--- src/rtl/soc_clk_rst_seq_pkg.sv ---
// Shared types and constants for the per-domain clock/reset sequencer.
package soc_clk_rst_seq_pkg;

  localparam int REF_DIV_BW = 6;
  localparam int FB_DIV_BW  = 8;

  localparam logic [REF_DIV_BW-1:0] REF_DIV_DEFAULT = 6'd1;
  localparam logic [FB_DIV_BW-1:0]  FB_DIV_DEFAULT  = 8'd40;

  typedef enum logic [2:0] {
    BOOT,
    IDLE,
    ASSERT_RST,
    GATE,
    PLL_PROG,
    PLL_LOCK,
    UNGATE,
    RELEASE
  } clk_rst_seq_state_e;

  typedef struct packed {
    logic                  clk_en;
    logic                  rst_req;
    logic [REF_DIV_BW-1:0] ref_div;
    logic [FB_DIV_BW-1:0]  fb_div;
  } clk_rst_seq_cfg_t;

  function automatic logic div_differs(input clk_rst_seq_cfg_t cfg,
                                       input logic [REF_DIV_BW-1:0] ref_div,
                                       input logic [FB_DIV_BW-1:0] fb_div);
    return (cfg.ref_div != ref_div) || (cfg.fb_div != fb_div);
  endfunction

endpackage

--- src/rtl/soc_clk_rst_seq_if.sv ---
// Request/PLL/domain signal bundle between control registers, sequencer and clock/reset cells.
interface soc_clk_rst_seq_if;
  import soc_clk_rst_seq_pkg::*;

  logic                  cfg_valid_i;
  logic                  cfg_ready_o;
  logic                  clk_en_i;
  logic                  rst_req_i;
  logic [REF_DIV_BW-1:0] ref_div_i;
  logic [FB_DIV_BW-1:0]  fb_div_i;
  logic [REF_DIV_BW-1:0] pll_ref_div_o;
  logic [FB_DIV_BW-1:0]  pll_fb_div_o;
  logic                  pll_locked_i;
  logic                  clk_gate_en_o;
  logic                  dom_rst_no;
  logic                  busy_o;
  logic                  lock_err_o;

  modport slave (
    input  cfg_valid_i, clk_en_i, rst_req_i, ref_div_i, fb_div_i, pll_locked_i,
    output cfg_ready_o, pll_ref_div_o, pll_fb_div_o, clk_gate_en_o, dom_rst_no,
           busy_o, lock_err_o
  );

  modport master (
    output cfg_valid_i, clk_en_i, rst_req_i, ref_div_i, fb_div_i, pll_locked_i,
    input  cfg_ready_o, pll_ref_div_o, pll_fb_div_o, clk_gate_en_o, dom_rst_no,
           busy_o, lock_err_o
  );

endinterface

--- src/rtl/soc_clk_rst_seq_timer.sv ---
// Loadable down-counter; done is high for the single cycle the count reads 1.
module soc_clk_rst_seq_timer #(
  parameter int CNT_W = 8
) (
  input  logic             clk_i,
  input  logic             arst_ni,
  input  logic             load,
  input  logic [CNT_W-1:0] load_val,
  output logic             done
);

  logic [CNT_W-1:0] cnt_q;

  always_ff @(posedge clk_i or negedge arst_ni) begin
    if (!arst_ni) begin
      cnt_q <= '0;
    end else if (load) begin
      cnt_q <= load_val;
    end else if (cnt_q != '0) begin
      cnt_q <= cnt_q - 1'b1;
    end
  end

  assign done = (cnt_q == CNT_W'(1));

endmodule

--- src/rtl/soc_clk_rst_seq.sv ---
// Per-domain clock/reset sequencer: reset, gate, reprogram PLL, lock, ungate, release.
// Optional lock timeout enabled by defining SOC_CLK_RST_SEQ_LOCK_TIMEOUT_EN.
//
// state      | meaning
// BOOT       | first cycle after reset, optional auto sequence
// IDLE       | outputs held, ready for a request
// ASSERT_RST | domain reset asserted, settle
// GATE       | clock gated, settle
// PLL_PROG   | new dividers driven, settle
// PLL_LOCK   | waiting for PLL lock (optionally bounded)
// UNGATE     | clock gate follows requested enable, settle
// RELEASE    | domain reset released if enabled and not held
module soc_clk_rst_seq
  import soc_clk_rst_seq_pkg::*;
#(
  parameter int unsigned           SETTLE_CYC   = 4,
  parameter int unsigned           LOCK_TIMEOUT = 256,
  parameter logic [REF_DIV_BW-1:0] REF_DIV_RST  = REF_DIV_DEFAULT,
  parameter logic [FB_DIV_BW-1:0]  FB_DIV_RST   = FB_DIV_DEFAULT,
  parameter int unsigned           BOOT_ON      = 1
) (
  input logic              clk_i,
  input logic              arst_ni,
  soc_clk_rst_seq_if.slave seq
);

  localparam int unsigned CNT_MAX = (SETTLE_CYC > LOCK_TIMEOUT) ? SETTLE_CYC : LOCK_TIMEOUT;
  localparam int          CNT_W   = $clog2(CNT_MAX + 1);

  clk_rst_seq_state_e    state_q, state_d;
  clk_rst_seq_cfg_t      cap_q;
  logic                  cap_load;
  logic                  timeout;
  logic                  gate_q;
  logic                  rst_n_q;
  logic [REF_DIV_BW-1:0] ref_div_q;
  logic [FB_DIV_BW-1:0]  fb_div_q;
  logic                  tmr_load;
  logic [CNT_W-1:0]      tmr_val;
  logic                  tmr_done;

  always_comb begin
    state_d  = state_q;
    cap_load = 1'b0;
    timeout  = 1'b0;
    case (state_q)
      BOOT:       state_d = (BOOT_ON != 0) ? ASSERT_RST : IDLE;
      IDLE: begin
        if (seq.cfg_valid_i) begin
          cap_load = 1'b1;
          state_d  = ASSERT_RST;
        end
      end
      ASSERT_RST: if (tmr_done) state_d = GATE;
      GATE: begin
        if (tmr_done) state_d = div_differs(cap_q, ref_div_q, fb_div_q) ? PLL_PROG : UNGATE;
      end
      PLL_PROG:   if (tmr_done) state_d = PLL_LOCK;
      PLL_LOCK: begin
        if (seq.pll_locked_i) state_d = UNGATE;
`ifdef SOC_CLK_RST_SEQ_LOCK_TIMEOUT_EN
        else if (tmr_done) begin
          state_d = IDLE;
          timeout = 1'b1;
        end
`endif
      end
      UNGATE:     if (tmr_done) state_d = RELEASE;
      RELEASE:    state_d = IDLE;
      default:    state_d = IDLE;
    endcase
  end

  // Every state entry restarts the timer; only timed states look at done.
  assign tmr_load = (state_d != state_q);
  assign tmr_val  = (state_d == PLL_LOCK) ? CNT_W'(LOCK_TIMEOUT) : CNT_W'(SETTLE_CYC);

  soc_clk_rst_seq_timer #(.CNT_W(CNT_W)) u_timer (
    .clk_i    (clk_i),
    .arst_ni  (arst_ni),
    .load     (tmr_load),
    .load_val (tmr_val),
    .done     (tmr_done)
  );

  always_ff @(posedge clk_i or negedge arst_ni) begin
    if (!arst_ni) begin
      state_q       <= BOOT;
      cap_q.clk_en  <= (BOOT_ON != 0);
      cap_q.rst_req <= (BOOT_ON == 0);
      cap_q.ref_div <= REF_DIV_RST;
      cap_q.fb_div  <= FB_DIV_RST;
      gate_q        <= 1'b0;
      rst_n_q       <= 1'b0;
      ref_div_q     <= REF_DIV_RST;
      fb_div_q      <= FB_DIV_RST;
    end else begin
      state_q <= state_d;
      if (cap_load) begin
        cap_q.clk_en  <= seq.clk_en_i;
        cap_q.rst_req <= seq.rst_req_i;
        cap_q.ref_div <= seq.ref_div_i;
        cap_q.fb_div  <= seq.fb_div_i;
      end
      if (state_d != state_q) begin
        case (state_d)
          ASSERT_RST: rst_n_q <= 1'b0;
          GATE:       gate_q  <= 1'b0;
          PLL_PROG: begin
            ref_div_q <= cap_q.ref_div;
            fb_div_q  <= cap_q.fb_div;
          end
          UNGATE:     gate_q  <= cap_q.clk_en;
          // Releasing only with the clock enabled keeps reset held whenever the gate is off.
          RELEASE:    rst_n_q <= cap_q.clk_en & ~cap_q.rst_req;
          default:    ;
        endcase
      end
      if (timeout) begin
        gate_q  <= 1'b0;
        rst_n_q <= 1'b0;
      end
    end
  end

`ifdef SOC_CLK_RST_SEQ_LOCK_TIMEOUT_EN
  logic lock_err_q;

  always_ff @(posedge clk_i or negedge arst_ni) begin
    if (!arst_ni) begin
      lock_err_q <= 1'b0;
    end else if (timeout) begin
      lock_err_q <= 1'b1;
    end
  end

  assign seq.lock_err_o = lock_err_q;
`else
  assign seq.lock_err_o = 1'b0;
`endif

  assign seq.cfg_ready_o   = (state_q == IDLE);
  assign seq.busy_o        = (state_q != IDLE) && (state_q != BOOT);
  assign seq.clk_gate_en_o = gate_q;
  assign seq.dom_rst_no    = rst_n_q;
  assign seq.pll_ref_div_o = ref_div_q;
  assign seq.pll_fb_div_o  = fb_div_q;

endmodule
--- src/flat_wrapper.sv ---
// flat-port wrapper written by rule: the top's interface ports become plain ports
module soc_clk_rst_seq_flat import soc_clk_rst_seq_pkg::*;
#(
  parameter int unsigned           SETTLE_CYC   = 4,
  parameter int unsigned           LOCK_TIMEOUT = 256,
  parameter logic [REF_DIV_BW-1:0] REF_DIV_RST  = REF_DIV_DEFAULT,
  parameter logic [FB_DIV_BW-1:0]  FB_DIV_RST   = FB_DIV_DEFAULT,
  parameter int unsigned           BOOT_ON      = 1
)
  (clk_i, arst_ni, seq_cfg_valid_i, seq_clk_en_i, seq_rst_req_i, seq_ref_div_i, seq_fb_div_i, seq_pll_locked_i, seq_cfg_ready_o, seq_pll_ref_div_o, seq_pll_fb_div_o, seq_clk_gate_en_o, seq_dom_rst_no, seq_busy_o, seq_lock_err_o);
  soc_clk_rst_seq_if seq_i ();
  input logic clk_i;
  input logic arst_ni;
  input wire logic [$bits(seq_i.cfg_valid_i)-1:0] seq_cfg_valid_i;
  input wire logic [$bits(seq_i.clk_en_i)-1:0] seq_clk_en_i;
  input wire logic [$bits(seq_i.rst_req_i)-1:0] seq_rst_req_i;
  input wire logic [$bits(seq_i.ref_div_i)-1:0] seq_ref_div_i;
  input wire logic [$bits(seq_i.fb_div_i)-1:0] seq_fb_div_i;
  input wire logic [$bits(seq_i.pll_locked_i)-1:0] seq_pll_locked_i;
  output wire logic [$bits(seq_i.cfg_ready_o)-1:0] seq_cfg_ready_o;
  output wire logic [$bits(seq_i.pll_ref_div_o)-1:0] seq_pll_ref_div_o;
  output wire logic [$bits(seq_i.pll_fb_div_o)-1:0] seq_pll_fb_div_o;
  output wire logic [$bits(seq_i.clk_gate_en_o)-1:0] seq_clk_gate_en_o;
  output wire logic [$bits(seq_i.dom_rst_no)-1:0] seq_dom_rst_no;
  output wire logic [$bits(seq_i.busy_o)-1:0] seq_busy_o;
  output wire logic [$bits(seq_i.lock_err_o)-1:0] seq_lock_err_o;
  assign seq_i.cfg_valid_i = seq_cfg_valid_i;
  assign seq_i.clk_en_i = seq_clk_en_i;
  assign seq_i.rst_req_i = seq_rst_req_i;
  assign seq_i.ref_div_i = seq_ref_div_i;
  assign seq_i.fb_div_i = seq_fb_div_i;
  assign seq_i.pll_locked_i = seq_pll_locked_i;
  assign seq_cfg_ready_o = seq_i.cfg_ready_o;
  assign seq_pll_ref_div_o = seq_i.pll_ref_div_o;
  assign seq_pll_fb_div_o = seq_i.pll_fb_div_o;
  assign seq_clk_gate_en_o = seq_i.clk_gate_en_o;
  assign seq_dom_rst_no = seq_i.dom_rst_no;
  assign seq_busy_o = seq_i.busy_o;
  assign seq_lock_err_o = seq_i.lock_err_o;
  soc_clk_rst_seq #(.SETTLE_CYC(SETTLE_CYC), .LOCK_TIMEOUT(LOCK_TIMEOUT), .REF_DIV_RST(REF_DIV_RST), .FB_DIV_RST(FB_DIV_RST), .BOOT_ON(BOOT_ON)) u_core (.clk_i(clk_i), .arst_ni(arst_ni), .seq(seq_i));
endmodule
--- config.mk ---
export PLATFORM = asap7
export DESIGN_NAME = soc_clk_rst_seq_flat
export DESIGN_NICKNAME = d
export VERILOG_FILES = /design/src/rtl/soc_clk_rst_seq_pkg.sv /design/src/rtl/soc_clk_rst_seq_if.sv /design/src/rtl/soc_clk_rst_seq_timer.sv /design/src/rtl/soc_clk_rst_seq.sv /design/src/flat_wrapper.sv
export SDC_FILE = /design/constraint.sdc
export NUM_CORES = 1
export LEC_CHECK = 0
export BUFFER_PORTS_ARGS = -buffer_cell BUFx2_ASAP7_75t_R
export CELL_PAD_IN_SITES_DETAIL_PLACEMENT = 0
export CELL_PAD_IN_SITES_GLOBAL_PLACEMENT = 1
export CORE_MARGIN = 0.5
export CORE_UTILIZATION = 47
export CORNER = TC
export DETAILED_ROUTE_END_ITERATION = 6
export HOLD_SLACK_MARGIN = 8.0
export PLACE_DENSITY_LB_ADDON = 0.1
export SKIP_LAST_GASP = 1
export SYNTH_ARGS = -nofsm -noshare
export SYNTH_HDL_FRONTEND = slang
export SYNTH_SLANG_ARGS = --single-unit
--- constraint.sdc ---
# times in ps, capacitances in fF
create_clock -name clk_i -period 375 [get_ports clk_i]
set_input_delay 93.75 -clock clk_i [delete_from_list [all_inputs] [get_ports clk_i]]
set_output_delay 93.75 -clock clk_i [all_outputs]
set_load 5 [all_outputs]
==> impl_metrics.py, run 1 <==
metrics = {
    "yosys": {
        "async_flop_share": 1.000,
        "synth_top_area_cell": "DFFASRHQNx1",
        "ys.warnings.count": 1,
        "synth_area_leaders": "DFFASRHQNx1 (45%), XNOR2x2 (8.3%), AO21x1 (6.2%)",
        "synth_top_cell_area_share": 0.4525,
        "yosys-top-cells-count": "DFFASRHQNx1 (44), AO21x1 (26), INVx1 (23), NOR2x1 (23), XNOR2x2 (19)",
        "ys_seq_elements": 44,
        "synth.most_common_cell": "DFFASRHQNx1",
        "syn_inst": 238,
        "ys.flop_type": "DFFASRHQNx1",
        "seq_area_frac_synth": 0.4525,
        "syn_area_per_cell_sq_um": 0.1549,
        "synth_cell_type_count": 36,
        "synth_area_sq_um": 36.86,
    },
    "cts": {
        "ctsResizeCount": 0,
        "h-tree-depth": 2,
        "clock-sinks": 44,
        "clk_path_buf_depth": 2,
        "cts_buffers": 5,
        "clkTransAtPathRegs_ps": 38,
        "cts_tree": "done",
        "cts_root_buffer": "BUFx2",
        "hold_buffers": 0,
        "clk_latency_ps": 54,
        "cts_setup_buffers": 0,
    },
    "pwr": {
        "ir_drop_v": 0.003785,
        "p_comb_frac": 0.566,
        "power.switching_uw": 328.8,
        "power_uw": 827.6,
        "p_sw_frac": 0.3973,
        "power_density_mw_per_mm2": 19050,
        "p_leak_uw": 0.02900,
        "p_int_uw": 498.8,
        "pwr-share-clk": 0.084,
        "p_seq_frac": 0.350,
    },
    "route": {
        "dr_wl_m4_um": 38,
        "vias_per_cell": 6.008,
        "final_antenna_net_count": 0,
        "first_pass_iters": 2,
        "drt-m2-wl_um": 247,
        "drt_iter0_drc": 36,
        "drc": 0,
        "dr_total_vias": 2331,
        "m3_length_um": 293,
        "routed_wirelength_um": 597,
        "wl_per_cell_um": 1.539,
    },
    "placement": {
        "place_inst": 381,
        "hpwl_um": 450.1,
        "place_congestion": 0.5473,
        "dp_slack_ps": 25.26,
        "numPortBuffers": 37,
        "postPlaceCellArea_sq_um": 42.79,
    },
    "setup_path": {
        "timing.rr.start": "u_core.u_timer.cnt_q[3]$_DFFE_PN0P_",
        "r2r_end": "u_core.seq.dom_rst_no$_DFFE_PN0P_",
        "crit_fanout": 11,
        "cp.arrival_ps": 392,
        "reg2reg_slack_ps": 24,
        "critPathKind": "reg -> reg",
        "reg2reg_depth": 7,
        "critPathLaunchType": "flip-flop",
        "endpoint_kind": "flip-flop",
        "required_ps": 416,
    },
    "die": {
        "fp.dieArea_sq_um": 97.12,
        "initial_utilization": 0.4847,
        "coreArea_sq_um": 76.05,
        "die_y_um": 9.855,
        "die_w_um": 9.855,
        "io-pin-count": 39,
        "row_count": 32,
    },
    "global_route": {
        "grtUsageTotal": 0.07950,
        "grt_max_degree": 35,
        "grt_overflow": 0,
        "grt_pass1_wl_um": 1003,
        "first_global_vias": 2208,
    },
    "sta": {
        "fin_crit_sh": 0.9361,
        "max_freq_mhz": 2849,
        "fin_skew_ps": 4.862,
        "period_needed_ps": 351.0,
        "worstMarginPinSlew_ps": 162.5,
        "drv_slew": 0,
        "setup_viol": 0,
        "rsz0062_at_grt": "no",
        "setup_ws_ps": 23.95,
        "hold_viol": 0,
        "relSlewSlack": 0.4921,
        "setup-tns-final_ps": 0,
    },
    "final_layout": {
        "num-nets-final": 344,
        "stdcell_area_sq_um": 43.43,
        "antenna-diode-count": 0,
        "syn_to_final_growth_pct": 17.84,
        "fin_cells": 388,
        "drive_gt1_frac": 0.3642,
    },
    "min_path": {
        "min_from": "seq_ref_div_i[1]",
        "min_path_cells": 2,
        "worstHoldEndpoint": "u_core.cap_q[9]$_DFFE_PN0P_",
        "hold_class": "in -> reg",
    },
    "run": {
        "maxCapViolCount": 0,
    },
    "outcome": {
        "outcome": "completed",
    },
}
[area by class of cell]
class	count	area, sq um
fillers	428	32.62
tie cells	45	1.968
multi-input cells	156	17.55
flip-flops and latches	44	16.68
repair buffers	48	3.660
well taps	64	1.866
clock buffers	7	0.6415
inverters	24	1.064
[critical path: stages (launching register included)]
cell	delay, ps
DFFASRHQNx1	80
AND5x2	43
AND3x1	40
OA22x2	34
AO21x1	22
OR3x1	34
NAND2x1	42
AO221x1	41
[per-layer routing]
layer	track usage	vias to the layer above	share of wire
M1	-	902	-
M2	0.1923	1291	0.41
M3	0.1542	114	0.49
M4	0.01961	24	0.064
M5	0.02427	0	0.028
M6	0	0	0
M7	0	-	0
[power by group through the flow]
stage | Sequential (uW) | Clock, uW | Combinational, uW
2_1_floorplan | 288 | 0 | 419
3_3_place_gp | 295 | 0 | 468
3_5_place_dp | 295 | 0 | 469
4_1_cts | 290 | 70.9 | 471
5_1_grt | 295 | 74.9 | 489
6_report | 290 | 69.3 | 468
[placed cells by master, fill, tap and decap left out, types with 10 or more instances in the layout]
cell type / netlist / final
AOI21x1: 17 / 17
BUFx3: 0 / 11
NOR2x1: 23 / 23
XNOR2x2: 19 / 19
TIEHIx1: 1 / 44
AND2x4: 10 / 10
INVx1: 23 / 23
DFFASRHQNx1: 44 / 44
AO21x1: 26 / 26
AND2x2: 15 / 15
BUFx2: 5 / 43
[logic make-up after synthesis]
family          after synthesis  share of synthesized area
simple gates                 79                     0.2278
compound gates               58                     0.1657
flops                        44                     0.4525
buf+inv                      36                    0.06883
xor+xnor                     19                    0.08267
other cells                   2                   0.002373
[through the flow]
step	util	hold slack, ps
2_1_floorplan	-	63.27
3_3_place_gp	0.5627	65.31
3_5_place_dp	0.5627	66.06
4_1_cts	0.5711	50.26
5_1_grt	0.5711	46.23
6_report	0.5711	52.40
[how the worst max path moves through the flow]
| stage | startpoint | end | slack [ps] | cells past startpoint |
|---|---|---|---|---|
| final | u_core.u_timer.cnt_q[3]$_DFFE_PN0P_ | u_core.seq.dom_rst_no$_DFFE_PN0P_ | 24 | 7 |
| after global routing | u_core.seq.pll_ref_div_o[5]$_DFFE_PN0P_ | u_core.seq.dom_rst_no$_DFFE_PN0P_ | 11 | 7 |
| after CTS | u_core.seq.pll_ref_div_o[5]$_DFFE_PN0P_ | u_core.seq.dom_rst_no$_DFFE_PN0P_ | 23 | 7 |
| after detailed placement | seq_pll_locked_i | u_core.seq.pll_ref_div_o[5]$_DFFE_PN0P_ | 25 | 8 |
| after floorplan | u_core.u_timer.cnt_q[1]$_DFFE_PN0P_ | u_core.seq.pll_ref_div_o[0]$_DFFE_PN1P_ | 29 | 9 |
| after global placement | seq_pll_locked_i | u_core.seq.pll_fb_div_o[0]$_DFFE_PN0P_ | 26 | 8 |
[state kept, by name, indices dropped and copies added, names as in the netlist]
signal,flops
u_core.cap_q,16
u_core.u_timer.cnt_q,9
u_core.state_q,3
u_core.seq.pll_ref_div_o,6
u_core.seq.pll_fb_div_o,8
u_core.seq.dom_rst_no,1
u_core.seq.clk_gate_en_o,1
Power figures use the tool's default switching activity.
==> run 2, diff against run 1 <==
- CORE_UTILIZATION: 47 -> 51
- clock period: 375 -> 440 ps (I/O delays scaled with it)
==> impl_metrics.py, run 2 (synthesis gave the netlist of run 1 again) <==
metrics = {
    "cts": {
        "ctsResizeCount": 0,
        "cts_tree": "done",
        "clock-sinks": 44,
        "clk_path_buf_depth": 2,
        "cts_buffers": 5,
        "cts_root_buffer": "BUFx2",
        "clk_latency_ps": 54,
        "clkTransAtPathRegs_ps": 38,
        "h-tree-depth": 2,
        "cts_setup_buffers": 0,
        "hold_buffers": 0,
    },
    "pwr": {
        "p_comb_frac": 0.544,
        "power_density_mw_per_mm2": 16210,
        "power.switching_uw": 279.0,
        "p_sw_frac": 0.4029,
        "p_leak_uw": 0.02792,
        "ir_drop_v": 0.003448,
        "p_seq_frac": 0.370,
        "power_uw": 692.5,
        "p_int_uw": 413.4,
        "pwr-share-clk": 0.087,
    },
    "setup_path": {
        "timing.rr.start": "u_core.state_q[1]$_DFF_PN0_",
        "crit_slowest_cell": "DFFASRHQNx1",
        "crit_start": "u_core.state_q[1]$_DFF_PN0_",
        "crit_fanout": 14,
        "critPathKind": "reg -> reg",
        "cp_num_buf_inv": 0,
        "cp_top_family": "simple AND/OR/NAND/NOR gates",
        "path_cells": "NAND2x2 > OA21x2 > NOR2x1 > AO221x1 > OR4x2 > AND2x2 > AOI21x1",
        "reg2reg_slack_ps": 55,
        "r2r_end": "u_core.seq.pll_fb_div_o[7]$_DFFE_PN0P_",
        "endpoint": "u_core.seq.pll_fb_div_o[7]$_DFFE_PN0P_",
        "cpPeakStageDelay_ps": 103,
        "crit_cells": 7,
        "endpoint_kind": "flip-flop",
        "reg2reg_depth": 7,
        "cp.arrival_ps": 419,
        "critPathLaunchType": "flip-flop",
        "required_ps": 474,
    },
    "final_layout": {
        "regMostFlops": "u_core.cap_q",
        "antenna-diode-count": 0,
        "drive_gt1_frac": 0.3502,
        "num-nets-final": 336,
        "syn_to_final_growth_pct": 15.90,
        "final_cell_mix": "BUFx2 (44), DFFASRHQNx1 (44), TIEHIx1 (44)",
        "largest_register_ffs": 16,
        "fillers": 415,
    },
    "sta": {
        "max_freq_mhz": 2598,
        "setup-tns-final_ps": 0,
        "rsz0062_at_grt": "no",
        "setup_viol": 0,
        "period_needed_ps": 385.0,
        "worstMarginPinSlew_ps": 165.1,
        "fin_skew_ps": 5.552,
        "fin_crit_sh": 0.8749,
        "relSlewSlack": 0.4842,
        "hold_viol": 0,
        "drv_slew": 0,
    },
    "run": {
        "maxCapViolCount": 0,
    },
    "route": {
        "dr_total_vias": 2324,
        "routed_wirelength_um": 599,
        "wl_per_cell_um": 1.580,
        "first_pass_iters": 2,
        "drt_iter0_drc": 61,
        "final_antenna_net_count": 0,
        "vias_per_cell": 6.132,
        "drc": 0,
    },
    "die": {
        "die_y_um": 9.501,
        "coreArea_sq_um": 70.51,
        "io-pin-count": 39,
        "fp.dieArea_sq_um": 90.27,
        "die_w_um": 9.501,
        "initial_utilization": 0.5227,
        "row_count": 31,
    },
    "global_route": {
        "first_global_vias": 2184,
        "grtUsageTotal": 0.08840,
        "grt_pass1_wl_um": 992,
        "grt_max_degree": 33,
        "grt_overflow": 0,
    },
    "placement": {
        "numPortBuffers": 37,
        "place_congestion": 0.5533,
        "hpwl_um": 436.6,
    },
    "min_path": {
        "hold_class": "reg -> reg",
    },
    "outcome": {
        "outcome": "completed",
    },
}
-- run 2: cell types whose count changed in the layout (fill, tap and decap cells not counted) --
cell / delta
BUFx2: +1
BUFx8: +1
BUFx10: -1
BUFx3: -8
-- run 2: through the flow --
stage	cells	worst slack [ps]	area, sq um	util	hold slack (ps)
floorplan	281	93.69	38.74	-	63.27
global placement	371	56.88	42.03	0.5962	65.55
detailed placement	371	54.13	42.03	0.5962	65.89
CTS	379	54.64	42.72	0.6059	59.83
global route	379	42.45	42.72	0.6059	61.55
finish	379	55.03	42.72	0.6059	59.03
-- run 2: power by group through the flow --
stage	Clock, uW	Sequential [uW]	Combinational (uW)
final	60.0	256	376
after global placement	0	260	374
after detailed placement	0	261	376
after floorplan	0	245	357
after CTS	60.9	256	378
after global routing	63.5	261	393
-- run 2: worst min-delay path by stage --
| stage | startpoint | end | slack, ps | cells after the start |
|---|---|---|---|---|
| 4_1_cts | u_core.cap_q[6]$_DFFE_PN0P_ | u_core.seq.pll_fb_div_o[6]$_DFFE_PN0P_ | 60 | 1 |
| 2_1_floorplan | u_core.cap_q[2]$_DFFE_PN0P_ | u_core.seq.pll_fb_div_o[2]$_DFFE_PN0P_ | 63 | 1 |
| 5_1_grt | u_core.cap_q[6]$_DFFE_PN0P_ | u_core.seq.pll_fb_div_o[6]$_DFFE_PN0P_ | 62 | 1 |
| 3_3_place_gp | u_core.cap_q[4]$_DFFE_PN0P_ | u_core.seq.pll_fb_div_o[4]$_DFFE_PN0P_ | 66 | 1 |
| 6_report | u_core.cap_q[6]$_DFFE_PN0P_ | u_core.seq.pll_fb_div_o[6]$_DFFE_PN0P_ | 59 | 1 |
| 3_5_place_dp | u_core.cap_q[11]$_DFFE_PN0P_ | u_core.seq.pll_ref_div_o[3]$_DFFE_PN0P_ | 66 | 1 |
-- run 2: layout make-up --
type	instances	area [sq um]	share of cell area
inverters	24	1.064	0.02491
tie cells	45	1.968	0.04608
clock buffers	8	0.6853	0.01604
multi-input cells	156	17.55	0.4109
repair buffers	40	2.960	0.06928
well taps	62	1.808	0.04232
flip-flops and latches	44	16.68	0.3904
-- run 2: routing by layer --
| metal | global-route usage | wire length (um) | vias to the layer above |
|---|---|---|---|
| M4 | 0.02349 | 34 | 24 |
| M1 | - | - | 887 |
| M7 | 0 | 0 | - |
| M3 | 0.1736 | 296 | 94 |
| M6 | 0 | 0 | 0 |
| M2 | 0.2132 | 252 | 1319 |
| M5 | 0.02347 | 15 | 0 |
